## src/rtl/p2s_sequencer.sv

```systemverilog
// Sequencer for the phase2speed datapath: buffers phase words, strobes samples on a
// programmable cadence, captures speed results and owns datapath reset/meanlen.
module p2s_sequencer #(
  parameter int         CAP_DELAY       = 1,
  parameter int         DEFAULT_DIV     = 5,
  parameter logic [3:0] DEFAULT_MEANLEN = 4'd4
) (
  input  logic               clock,
  input  logic               reset,
  input  logic               cfg_we,
  input  logic [7:0]         cfg_div,
  input  logic [3:0]         cfg_meanlen,
  output logic               cfg_busy,
  input  logic               in_valid,
  input  logic signed [18:0] in_phase,
  output logic               in_ready,
  output logic               p2s_reset,
  output logic               p2s_sample,
  output logic [3:0]         p2s_meanlen,
  output logic signed [18:0] p2s_phase,
  input  logic signed [15:0] p2s_speed,
  input  logic               p2s_ready,
  output logic               out_valid,
  output logic signed [15:0] out_speed,
  input  logic               out_ready,
  output logic               underrun,
  output logic               overrun
);

  localparam logic [7:0] MIN_DIV = 8'(CAP_DELAY + 1);
  localparam logic [7:0] RST_DIV = 8'(DEFAULT_DIV);

  typedef enum logic {S_FLUSH, S_RUN} state_t;

  state_t                 r_state;
  logic                   r_fcnt;
  logic [7:0]             r_div;
  logic [7:0]             r_cnt;
  logic [3:0]             r_meanlen;
  logic                   r_full;
  logic                   r_in_ready;
  logic signed [18:0]     r_phase;
  logic [CAP_DELAY-1:0]   r_cap_vld;
  logic                   r_out_valid;
  logic signed [15:0]     r_out_speed;
  logic                   r_underrun;
  logic                   r_overrun;

  logic                   w_restart;
  logic [7:0]             w_eff_div;
  logic [7:0]             w_eff_m1;
  logic                   w_tick;
  logic                   w_sample;
  logic                   w_load;
  logic                   w_capture;
  logic [CAP_DELAY-1:0]   w_cap_nxt;

  // A flush request in the tick cycle suppresses the strobe, so the sample gate
  // looks at the restart inputs directly.
  assign w_restart = reset || cfg_we;
  assign w_eff_div = (r_div < MIN_DIV) ? MIN_DIV : r_div;
  assign w_eff_m1  = w_eff_div - 8'd1;
  assign w_tick    = (r_state == S_RUN) && (r_cnt == 8'd0);
  assign w_sample  = w_tick && r_full && !w_restart;
  assign w_load    = in_valid && r_in_ready;
  assign w_capture = r_cap_vld[CAP_DELAY-1] && p2s_ready;

  always_comb begin
    w_cap_nxt    = '0;
    w_cap_nxt[0] = w_sample;
    for (int i = 1; i < CAP_DELAY; i++) begin
      w_cap_nxt[i] = r_cap_vld[i-1];
    end
  end

  always_ff @(posedge clock) begin
    if (w_restart) begin
      r_state     <= S_FLUSH;
      r_fcnt      <= 1'b0;
      r_full      <= 1'b0;
      r_in_ready  <= 1'b0;
      r_phase     <= '0;
      r_cap_vld   <= '0;
      r_out_valid <= 1'b0;
      r_underrun  <= 1'b0;
      r_overrun   <= 1'b0;
      if (reset) begin
        r_div       <= RST_DIV;
        r_meanlen   <= DEFAULT_MEANLEN;
        r_out_speed <= '0;
      end else begin
        r_div       <= cfg_div;
        r_meanlen   <= cfg_meanlen;
      end
    end else begin
      r_cap_vld <= w_cap_nxt;
      if (r_state == S_FLUSH) begin
        r_cnt  <= w_eff_m1;
        r_fcnt <= 1'b1;
        if (r_fcnt) begin
          r_state    <= S_RUN;
          r_in_ready <= 1'b1;
        end
      end else begin
        // Ticks keep their cadence whether or not a word is waiting.
        r_cnt <= w_tick ? w_eff_m1 : r_cnt - 8'd1;
        if (w_sample) begin
          r_full     <= 1'b0;
          r_in_ready <= 1'b1;
        end else begin
          if (w_tick) r_underrun <= 1'b1;
          if (w_load) begin
            r_full     <= 1'b1;
            r_in_ready <= 1'b0;
            r_phase    <= in_phase;
          end
        end
      end
      // Capture stage: a matured strobe with a valid result overwrites the output.
      if (w_capture) begin
        r_out_speed <= p2s_speed;
        r_out_valid <= 1'b1;
        if (r_out_valid && !out_ready) r_overrun <= 1'b1;
      end else if (r_out_valid && out_ready) begin
        r_out_valid <= 1'b0;
      end
    end
  end

  assign cfg_busy    = (r_state == S_FLUSH);
  assign p2s_reset   = (r_state == S_FLUSH);
  assign in_ready    = r_in_ready;
  assign p2s_sample  = w_sample;
  assign p2s_meanlen = r_meanlen;
  assign p2s_phase   = r_phase;
  assign out_valid   = r_out_valid;
  assign out_speed   = r_out_speed;
  assign underrun    = r_underrun;
  assign overrun     = r_overrun;

endmodule

```

## config.mk

```make
export PLATFORM = asap7
export DESIGN_NAME = p2s_sequencer
export DESIGN_NICKNAME = d
export VERILOG_FILES = /design/src/rtl/p2s_sequencer.sv
export SDC_FILE = /design/constraint.sdc
export NUM_CORES = 1
export LEC_CHECK = 0
export BUFFER_PORTS_ARGS = -buffer_cell BUFx4_ASAP7_75t_R
export CORE_UTILIZATION = 45
export CORNER = BC
export CTS_BUF_LIST = BUFx8_ASAP7_75t_R
export CTS_CLUSTER_SIZE = 30
export DETAILED_ROUTE_END_ITERATION = 8
export GPL_ROUTABILITY_DRIVEN = 0
export PLACE_DENSITY = 0.72
export SETUP_SLACK_MARGIN = 50.0
export SLEW_MARGIN = 5
export SYNTH_ARGS = -nofsm -noshare
export SYNTH_HDL_FRONTEND = slang
export SYNTH_SLANG_ARGS = --single-unit
```

## constraint.sdc

```tcl
# times in ps, capacitances in fF
create_clock -name clock -period 595 [get_ports clock]
set_clock_uncertainty 15 [all_clocks]
set_input_delay 89.25 -clock clock [delete_from_list [all_inputs] [get_ports clock]]
set_output_delay 89.25 -clock clock [all_outputs]
set_load 1 [all_outputs]
```

After elaboration in Yosys (flattened, before gate mapping):

Index checks and enable logic that the tools add are counted.

* register bits: 63
* bits in latches: 0
* memory bits (writable): 0
* ROM bits: 0
* bits of input ports: 53
* output and inout bits: 46
* logic and storage cells: 57
* memories kept: 0

* add/sub/neg operators: 2
* multipliers: 0
* divide/modulo/power cells: 0
* magnitude comparators: 1
* eq/ne operators: 2
* shift-type cells: 0
* multiplexer cells: 16
* bitwise logic cells: 2
* reduce and logical (&&, ||, !) cells: 21

Operator list (count)
* 16-bit two-way mux: 3
* 8-bit two-way mux: 3
* 8-bit by 1-bit subtractor with 8-bit output (second input constant): 2
* 1-bit two-way mux: 10
* 8-bit zero test: 1
* 8-bit by 2-bit < comparator with 1-bit output (second input constant): 1
* 2-bit AND reduction: 4
* 2-bit nonzero test: 4
* 1-bit logical AND: 7
* 3-bit AND reduction: 2
* 3-bit by 1-bit inequality test with 1-bit output (second input constant): 1
* 1-bit zero test: 2
* 2-bit inequality test (second input constant): 1
* 1-bit NOT: 2
* 1-bit logical OR: 1

Depth between registers and ports, before layout:

Gate-level depths: netlist of run 1.

* depth after elaboration: 6
* gate-level depth with buffers: 6
* gate-level depth less buffers: 4

Worst setup path before layout of run 1:

Ideal clock, no wire load.

* kind: input to output
* from: input cfg_we
* to: output p2s_sample
* arrival time: 185.1 ps
* data required time: 490.8 ps
* slack: 305.7 ps
* cell stages on the path: 4
* path buffers: 1
* cells stage by stage: OR3x1 -> OR5x2 -> BUFx6f -> INVx1

* cells in the longest elaborated chain, start to end: 3

RTL lines
* start: declaration: RTL line 10 `input logic cfg_we,`
* 1-bit logical OR: RTL line 60 `assign w_restart = reset || cfg_we;`
* 1-bit zero test: RTL line 64 `assign w_sample = w_tick && r_full && !w_restart;`
* 1-bit logical AND: RTL line 64
* end: declaration: RTL line 18 `output logic p2s_sample,`

Every way passes these cells.

Worst setup path in the final report of run 1:

* from: input reset
* to: output p2s_sample

* cells in the longest elaborated chain, start to end: 3

RTL lines
* start: declaration: RTL line 9 `input logic reset,`
* 1-bit logical OR: RTL line 60
* 1-bit zero test: RTL line 64
* 1-bit logical AND: RTL line 64

Every way passes these cells.

==> metrics.txt, run 1 <==
DR WL/cell=1.67 um; max-cap check violation count=0; unrepaired setup endpoints after global routing=no; starting DRC count in detailed routing=roughly 100; kind of critical path=input pin to output pin; I/O Pins=99; overflow left after global routing=0; flops & latches, synth=63; hold_buf cts=0; die height=11.7 um; clock insertion delay at the later pin of the skew report=40 ps; via count=3120; Seq. cell area=18.4 sq um; die area=137 sq um; Fmax achieved=roughly 2800 MHz; M2 Use GR=around 18%; synth top area cells=DFFHQNx1 (43%), OA211x2 (9.3%), AO21x1 (6.6%); CTS H-tree depth=3; CTS buffer count=9; Layout Cells excl Fill=~500; worst reg-to-reg path cell count=4; post-DP HPWL=~610 um; I/O Buffers=98; Synth cell types=31; fin nets=470; synth warn=1; Startpoint Class=input pin; Initial Utilization=a little under half; Critical Path Sink Type=output pin; final setup fails=0; DRT antenna net count=0; first-pass GRT wire length=between 1000 and 1500 um; grt M3 use=12.1%; die width=between 10 and 15 um; Crit. path cell count=5; worst vdd ir=between 1500 and 2000 uV; dpl cell area=52.5 sq um; row count=35; routed wire length=824 um; area share of the largest cell type after synthesis=roughly 43%; M4 Use GR=about 5%; DR vias/cell=6.34; Final Max Tran Viols=0; Fill cells=roughly 460; Min-Delay Path Depth=1; post-cts sizing count=0; Slew @ Worst Pin=between 200 and 250 ps; worst hold slack=between 20 and 25 ps; cells after synthesis=333; CP max stage delay=67 ps; design area=approximately 55 sq um; CP bufs+invs=3; Syn Nets=just under 400; core box area=roughly 91 sq um; required time of the critical path=491 ps; Root Buffer=BUFx8; cell family with most CP delay=simple AND/OR/NAND/NOR gates; Pwr Total=368 uW; critical path cell sequence=BUFx4 > OR3x1 > OR5x2 > INVx1 > BUFx4; Min-Delay Path Class=register to register; residual DRC count=0; outcome=completed; cell taking the most area after synthesis=DFFHQNx1; mapped cell area=42.6 sq um; GRT Util Overall=under 10%; most used cell, CP=BUFx4; placed insts=~480; vias in the first global route=a little over 3000; CP max-delay cell=OR5x2; CTS tree=done; worst slack at placement=around 240 ps; TritonRoute pass-1 iters=3; CTS Sinks=63; final hold violation count=0; area occupied by multi-input gates=between 15 and 20 sq um; crit path time final=around 360 ps; Final WS setup=231 ps; final setup TNS=0 ps; post-CTS setup buffers=0; share of cells above drive strength 1=43.4%; area grow syn2layout=28.4%; grt peak-use layer=M2; Tcrit/Tclk final=between 60% and 70%; Leak Pwr=roughly 37 nW; Max Fanout on Critical Path=24; syn_area_per_cell=around 0.13 sq um; utilization after layout=between 50% and 60%; maximum number of pins on one net before global-route repair=32; Worst Path Arrival=approximately 260 ps; Max Buffers Root-to-Sink=2; diode count=0; Clk pin slew, worst setup/hold paths=11 ps; PD cells=between 6000 and 7000 mW/mm^2; worst rel slew slack=32.9%; register area share after synthesis=a little over two fifths
-- logic make-up after synthesis --
| logic type | count (synthesis) | synth area share, % |
|---|---|---|
| AOI/OAI and AO/OA | 113 | 28.6 |
| DFF | 63 | 43.2 |
| and+or+nand+nor | 71 | 16.7 |
| xor gates and xnor gates | 1 | 0.377 |
| buffers and inverters | 85 | 11.2 |
-- where the power goes --
part	switching (mW)	internal, mW	leakage [nW]
clock network	0.0647	0.0804	1.82
registers	0.0114	0.168	10.1
logic	0.0177	0.0263	24.9
total	0.0938	0.274	36.8
-- cell usage in the layout (no fill, tap or decap) --
master    instances
INVx5             1
AOI221x1          1
BUFx8            10
OA21x2           20
NOR3x1            1
OR5x2             1
OR4x1             6
BUFx4            98
INVx1            60
OR2x2             4
INVx2             3
OA211x2          34
NOR2x1            6
INVx4             2
DFFHQNx1         63
NAND3x2           1
OA31x2            1
XOR2x2            1
AND5x1            1
OR3x1             6
AND2x2            4
AND3x1            7
OAI21x1          18
AO21x1           32
AND4x1            6
OR4x2             2
NAND2x2           1
AOI21x1           6
OAI22x1           1
NAND2x1          21
OR5x1             1
NAND3x1           3
-- synth_stat cells --
cell,count
OR2x2,4
INVx2,1
OR3x1,6
AOI221x1,1
OR5x1,1
AND3x1,7
INVx1,59
BUFx4f,2
OAI21x1,18
OA21x2,20
NAND3x2,1
BUFx2,20
NAND2x1,21
OR4x1,6
AND5x1,1
NOR3x1,1
OR5x2,1
XOR2x2,1
AOI21x1,6
NAND3x1,3
NOR2x1,6
AND4x1,6
OR4x2,2
OA31x2,1
OA211x2,34
DFFHQNx1,63
NAND2x2,1
OAI22x1,1
BUFx6f,3
AO21x1,32
AND2x2,4
-- cell type report --
class	instances	share of cell area, %
timing repair buffer	98	18.3
clock inverter	6	0.800
tap	70	3.73
clock buffer	10	3.20
sequential	63	33.6
multi-input combinational	185	35.5
inverter	60	4.83
-- metal layers --
| metal | share of wire [%] | wire length (um) |
|---|---|---|
| M7 | 0 | 0 |
| M6 | 0 | 0 |
| M5 | 4.4 | 36 |
| M4 | 14 | 115 |
| M3 | 40 | 328 |
| M2 | 42 | 343 |
-- state kept, by name, indices dropped and copies added, names as in the netlist --
name / count
p2s_phase: 19
out_speed: 16
r_cnt: 8
r_div: 8
p2s_meanlen: 4
in_ready: 1
out_valid: 1
overrun: 1
r_cap_vld: 1
r_fcnt: 1
r_full: 1
r_state: 1
underrun: 1
-- worst paths after layout --
kind | from | endpoint | slack [ps]
setup / recovery | reset | p2s_sample | 231
hold / removal | out_speed[1] | out_speed[1] | 21
setup reg to reg | r_state | p2s_phase[15] | 333
hold reg to reg | out_speed[1] | out_speed[1] | 21
Power figures use the tool's default switching activity.
==> run 2, diff against run 1 <==
clock period = 344 ps   (was 595 ps; I/O delays follow)
==> metrics.txt, run 2 (synthesis results as in run 1) <==
outcome=completed; Seq pwr share=48.5%; worst vdd ir=3280 uV; TritonRoute pass-1 iters=4; CTS buffer count=9; CTS tree=done; Min-Delay Path Class=input pin to register; CTS Sinks=between 60 and 70; vias in the first global route=roughly 3000; placed insts=479; DR vias/cell=between 6 and 7; Root Buffer=BUFx8; Layout Cells excl Fill=495; Max Fanout on Critical Path=13; Comb power frac=around an eighth; critical path cell sequence=NAND3x2 > OR5x2 > INVx1 > BUFx4; DR WL/cell=between 1.5 and 2 um; Fmax achieved=about 3600 MHz; unrepaired setup endpoints after global routing=no; CTS H-tree depth=3; post-DP HPWL=about 630 um; I/O Pins=slightly below 100; CP bufs+invs=2; sw frac=25.5%; overflow left after global routing=0; routed wire length=~830 um; die height=about 12 um; Leak Pwr=~37 nW; post-cts sizing count=0; Slew @ Worst Pin=142 ps; post-CTS setup buffers=0; Startpoint Class=register; Max Buffers Root-to-Sink=2; cell family with most CP delay=simple AND/OR/NAND/NOR gates; CP max-delay cell=DFFHQNx1; DRT antenna net count=0; Worst Path Arrival=about 210 ps; Initial Utilization=between 40% and 50%; share of cells above drive strength 1=between 40 and 50%; die area=137 sq um; residual DRC count=0; fin nets=between 400 and 500; Routed M4 length=approximately 120 um; wire length on M2=332 um; worst hold slack=about 16 ps; I/O Buffers=just under 100; clock power share=around 40%; worst rel slew slack=a little under three fifths; GRT Util Overall=between 7 and 8%; PD cells=roughly 12000 mW/mm^2; core box area=roughly 91 sq um; diode count=0; final hold violation count=0; total internal power=between 400 and 500 uW; via count=between 3000 and 4000; die width=approximately 12 um; crit path time final=about 280 ps; starting DRC count in detailed routing=94; CP max stage delay=around 64 ps; final setup TNS=0 ps; Final Max Tran Viols=0; Fill cells=500; area grow syn2layout=29.1%; Tcrit/Tclk final=between 80% and 90%; most frequent cells in the layout=BUFx4 (98), DFFHQNx1 (63), INVx1 (61); row count=35; most common cell after layout, fill and taps aside=BUFx4; hold_buf cts=0; first-pass GRT wire length=between 1000 and 1500 um; Critical Path Sink Type=output pin; required time of the critical path=approximately 280 ps; max-cap check violation count=0; M3 wire len=between 300 and 400 um; Clk pin slew, worst setup/hold paths=between 10 and 15 ps; final setup fails=0; max reg flops=19; maximum number of pins on one net before global-route repair=26; kind of critical path=register to output pin; clock insertion delay at the later pin of the skew report=40 ps; NetSw=163 uW
[run 2: cell types whose count changed in the layout (fill, tap and decap cells not counted)]
cell   before  now
INVx1      60   61
INVx3       0    1
INVx5       1    2
INVx4       2    1
INVx2       3    1
BUFx3       0    3
[run 2: path summary, 6_finish.rpt]
check                                   start            end  slack, ps  depth (start not counted)
worst max-delay path                 r_cnt[0]     p2s_sample         67                          4
worst min-delay path            p2s_speed[10]  out_speed[10]         16                          2
worst max register to register        r_state  p2s_phase[12]         82                          4
worst min register to register   out_speed[4]   out_speed[4]         21                          1
[run 2: through the flow]
| step | power, mW | util (%) | worst slack, ps | cell area (sq um) |
|---|---|---|---|---|
| 2_1_floorplan | 0.370 | - | 130 | 42.6 |
| 3_3_place_gp | 0.393 | 57.7 | 71.4 | 52.8 |
| 3_5_place_dp | 0.394 | 57.7 | 70.4 | 52.8 |
| 4_1_cts | 0.641 | 60.2 | 68.5 | 55.0 |
| 5_1_grt | 0.654 | 60.2 | 62.1 | 55.0 |
| 6_report | 0.638 | 60.2 | 67.3 | 55.0 |
[run 2: metal layers]
layer | global-route usage, % | part of all wire, % | vias to the layer above
M7 | 0 | 0 | -
M6 | 0 | 0 | 0
M5 | 3.26 | 4.0 | 0
M4 | 4.88 | 14 | 42
M3 | 12.7 | 42 | 193
M2 | 17.2 | 40 | 1627
M1 | - | - | 1296
[run 2: power by group through the flow]
stage / sequential (mW) / combinational [mW] / clock (mW)
2_1_floorplan: 0.307 / 0.0632 / 0
3_3_place_gp: 0.318 / 0.0757 / 0
3_5_place_dp: 0.318 / 0.0764 / 0
4_1_cts: 0.310 / 0.0766 / 0.255
5_1_grt: 0.310 / 0.0800 / 0.263
6_report: 0.310 / 0.0764 / 0.252
[run 2: final cells by class]
type,count,area [sq um],area share [%]
Inverter,60,2.64,4.80
Multi-Input combinational cell,185,19.4,35.4
Clock buffer,10,1.75,3.18
Tap cell,70,2.04,3.71
Sequential cell,63,18.4,33.4
Timing Repair Buffer,101,10.3,18.7
Clock inverter,6,0.452,0.822
==> run 3, diff against run 2 <==
PLACE_DENSITY = 0.74   (was 0.72)
clock period = 250 ps   (was 344 ps; I/O delays follow)
==> metrics.txt, run 3 (synthesis results as in run 1) <==
Max Buffers Root-to-Sink=2; worst hold slack=around 1.6 ps; Root Buffer=BUFx8; PD cells=around 16000 mW/mm^2; GRT Util Overall=8.09%; diode count=0; Critical Path Sink Type=output pin; Fmax achieved=between 4000 and 5000 MHz; hold_sp=p2s_speed[3]; DRT antenna net count=0; via count=about 3300; starting DRC count in detailed routing=51; worst reg-to-reg setup slack=around 50 ps; Slew @ Worst Pin=between 60 and 70 ps; worst reg-to-reg path cell count=5; Leak Pwr=slightly above 40 nW; core box area=~91 sq um; die area=between 100 and 150 sq um; unrepaired setup endpoints after global routing=yes; first-pass GRT wire length=1430 um; Final Max Tran Viols=0; max reg flops=19; fin nets=497; Startpoint Class=register; row count=35; Initial Utilization=46.6%; residual DRC count=0; dpl cell area=about 53 sq um; M3 wire len=382 um; CP max stage delay=roughly 41 ps; most frequent cells in the layout=BUFx4 (97), DFFHQNx1 (59), INVx1 (58); design area=~58 sq um; die height=between 10 and 15 um; crit path time final=around 220 ps; top layer in use=M5; Tcrit/Tclk final=86.4%; maximum number of pins on one net before global-route repair=26; Fill cells=between 400 and 500; CTS Sinks=63; Worst Path Arrival=around 160 ps; CTS H-tree depth=3; CTS tree=done; routed wire length=roughly 900 um; max-cap check violation count=0; Clk pin slew, worst setup/hold paths=around 12 ps; worst vdd ir=between 4000 and 5000 uV; worst rel slew slack=around four fifths; cell family with most CP delay=simple AND/OR/NAND/NOR gates; required time of the critical path=about 200 ps; CP bufs+invs=2; CP max-delay cell=OR5x2; WHS Endpoint=out_speed[3]; wire length on M2=353 um; FF-to-FF End=p2s_phase[2]; TritonRoute pass-1 iters=4; area occupied by multi-input gates=about 20 sq um; area grow syn2layout=35.5%; critical path cell sequence=OR3x1 > OR5x2 > INVx2 > BUFx6f; outcome=completed; Routed M4 length=115 um; clock insertion delay at the later pin of the skew report=about 40 ps; DR WL/cell=approximately 1.7 um; Seq. cell area=about 18 sq um; DR vias/cell=6.39; post-DP HPWL=~640 um; final setup fails=0; CTS buffer count=9; vias in the first global route=3133; share of cells above drive strength 1=48.3%; FF-to-FF Start=r_full; I/O Pins=99; die width=between 10 and 15 um; most common cell after layout, fill and taps aside=BUFx4; overflow left after global routing=0; Max Fanout on Critical Path=2; I/O Buffers=98; final hold violation count=0; Min-Delay Path Class=input pin to register; Min-Delay Path Depth=2; kind of critical path=register to output pin
-- run 3: final cells by class --
| class | instances | share of cell area, % |
|---|---|---|
| Tap cell | 70 | 3.54 |
| Sequential cell | 63 | 32.0 |
| Clock buffer | 10 | 3.03 |
| Multi-Input combinational cell | 189 | 34.9 |
| Inverter | 60 | 4.60 |
| Clock inverter | 6 | 0.935 |
| Timing Repair Buffer | 121 | 21.1 |
-- run 3: worst max-delay path by stage --
stage | start | to | slack [ps] | cells after the start
finish | r_full | p2s_sample | 34 | 4
global route | r_full | p2s_sample | 30 | 4
CTS | r_cnt[6] | p2s_sample | 34 | 4
detailed placement | cfg_we | p2s_phase[1] | -1 | 5
global placement | cfg_we | p2s_phase[5] | 2 | 5
floorplan | r_cnt[1] | p2s_phase[10] | 50 | 6
-- run 3: worst register-to-register path: stages (launching register included) --
cell      delay (ps)
DFFHQNx1          38
OR3x1             24
OR5x2             42
BUFx3             29
AO21x1            24
OA211x2           25
-- run 3: timing repair --
item | CTS | global route
cloned | 2 | 2
setup buffers | 8 | 3
endpoints found under the hold margin | 0 | 2
endpoints found under the setup margin | 20 | 20
hold buffers | 0 | 2
pin swaps | 5 | 2
resized for setup | 10 | 3
-- run 3: stage by stage --
stage	setup TNS (ps)	std cells	power [mW]	util, %	setup slack [ps]
after floorplan	0	333	0.509	-	50.1
after global placement	0	486	0.547	58.5	1.75
after detailed placement	-15.1	486	0.547	58.5	-1.33
after CTS	0	512	0.909	62.4	34.0
after global routing	0	519	0.931	63.1	30.4
final	0	519	0.911	63.1	34.1
-- run 3: report_power, final --
part	switching, mW	total [mW]	internal [mW]
logic	0.0564	0.132	0.0757
clock network	0.164	0.360	0.196
registers	0.0184	0.419	0.400
total	0.239	0.911	0.672
-- run 3: metal layers --
metal  vias to the layer above  GRT usage, %
M2                        1705          17.7
M6                           0             0
M1                        1352             -
M7                           -             0
M5                           0          3.50
M3                         215          14.1
M4                          46          4.82
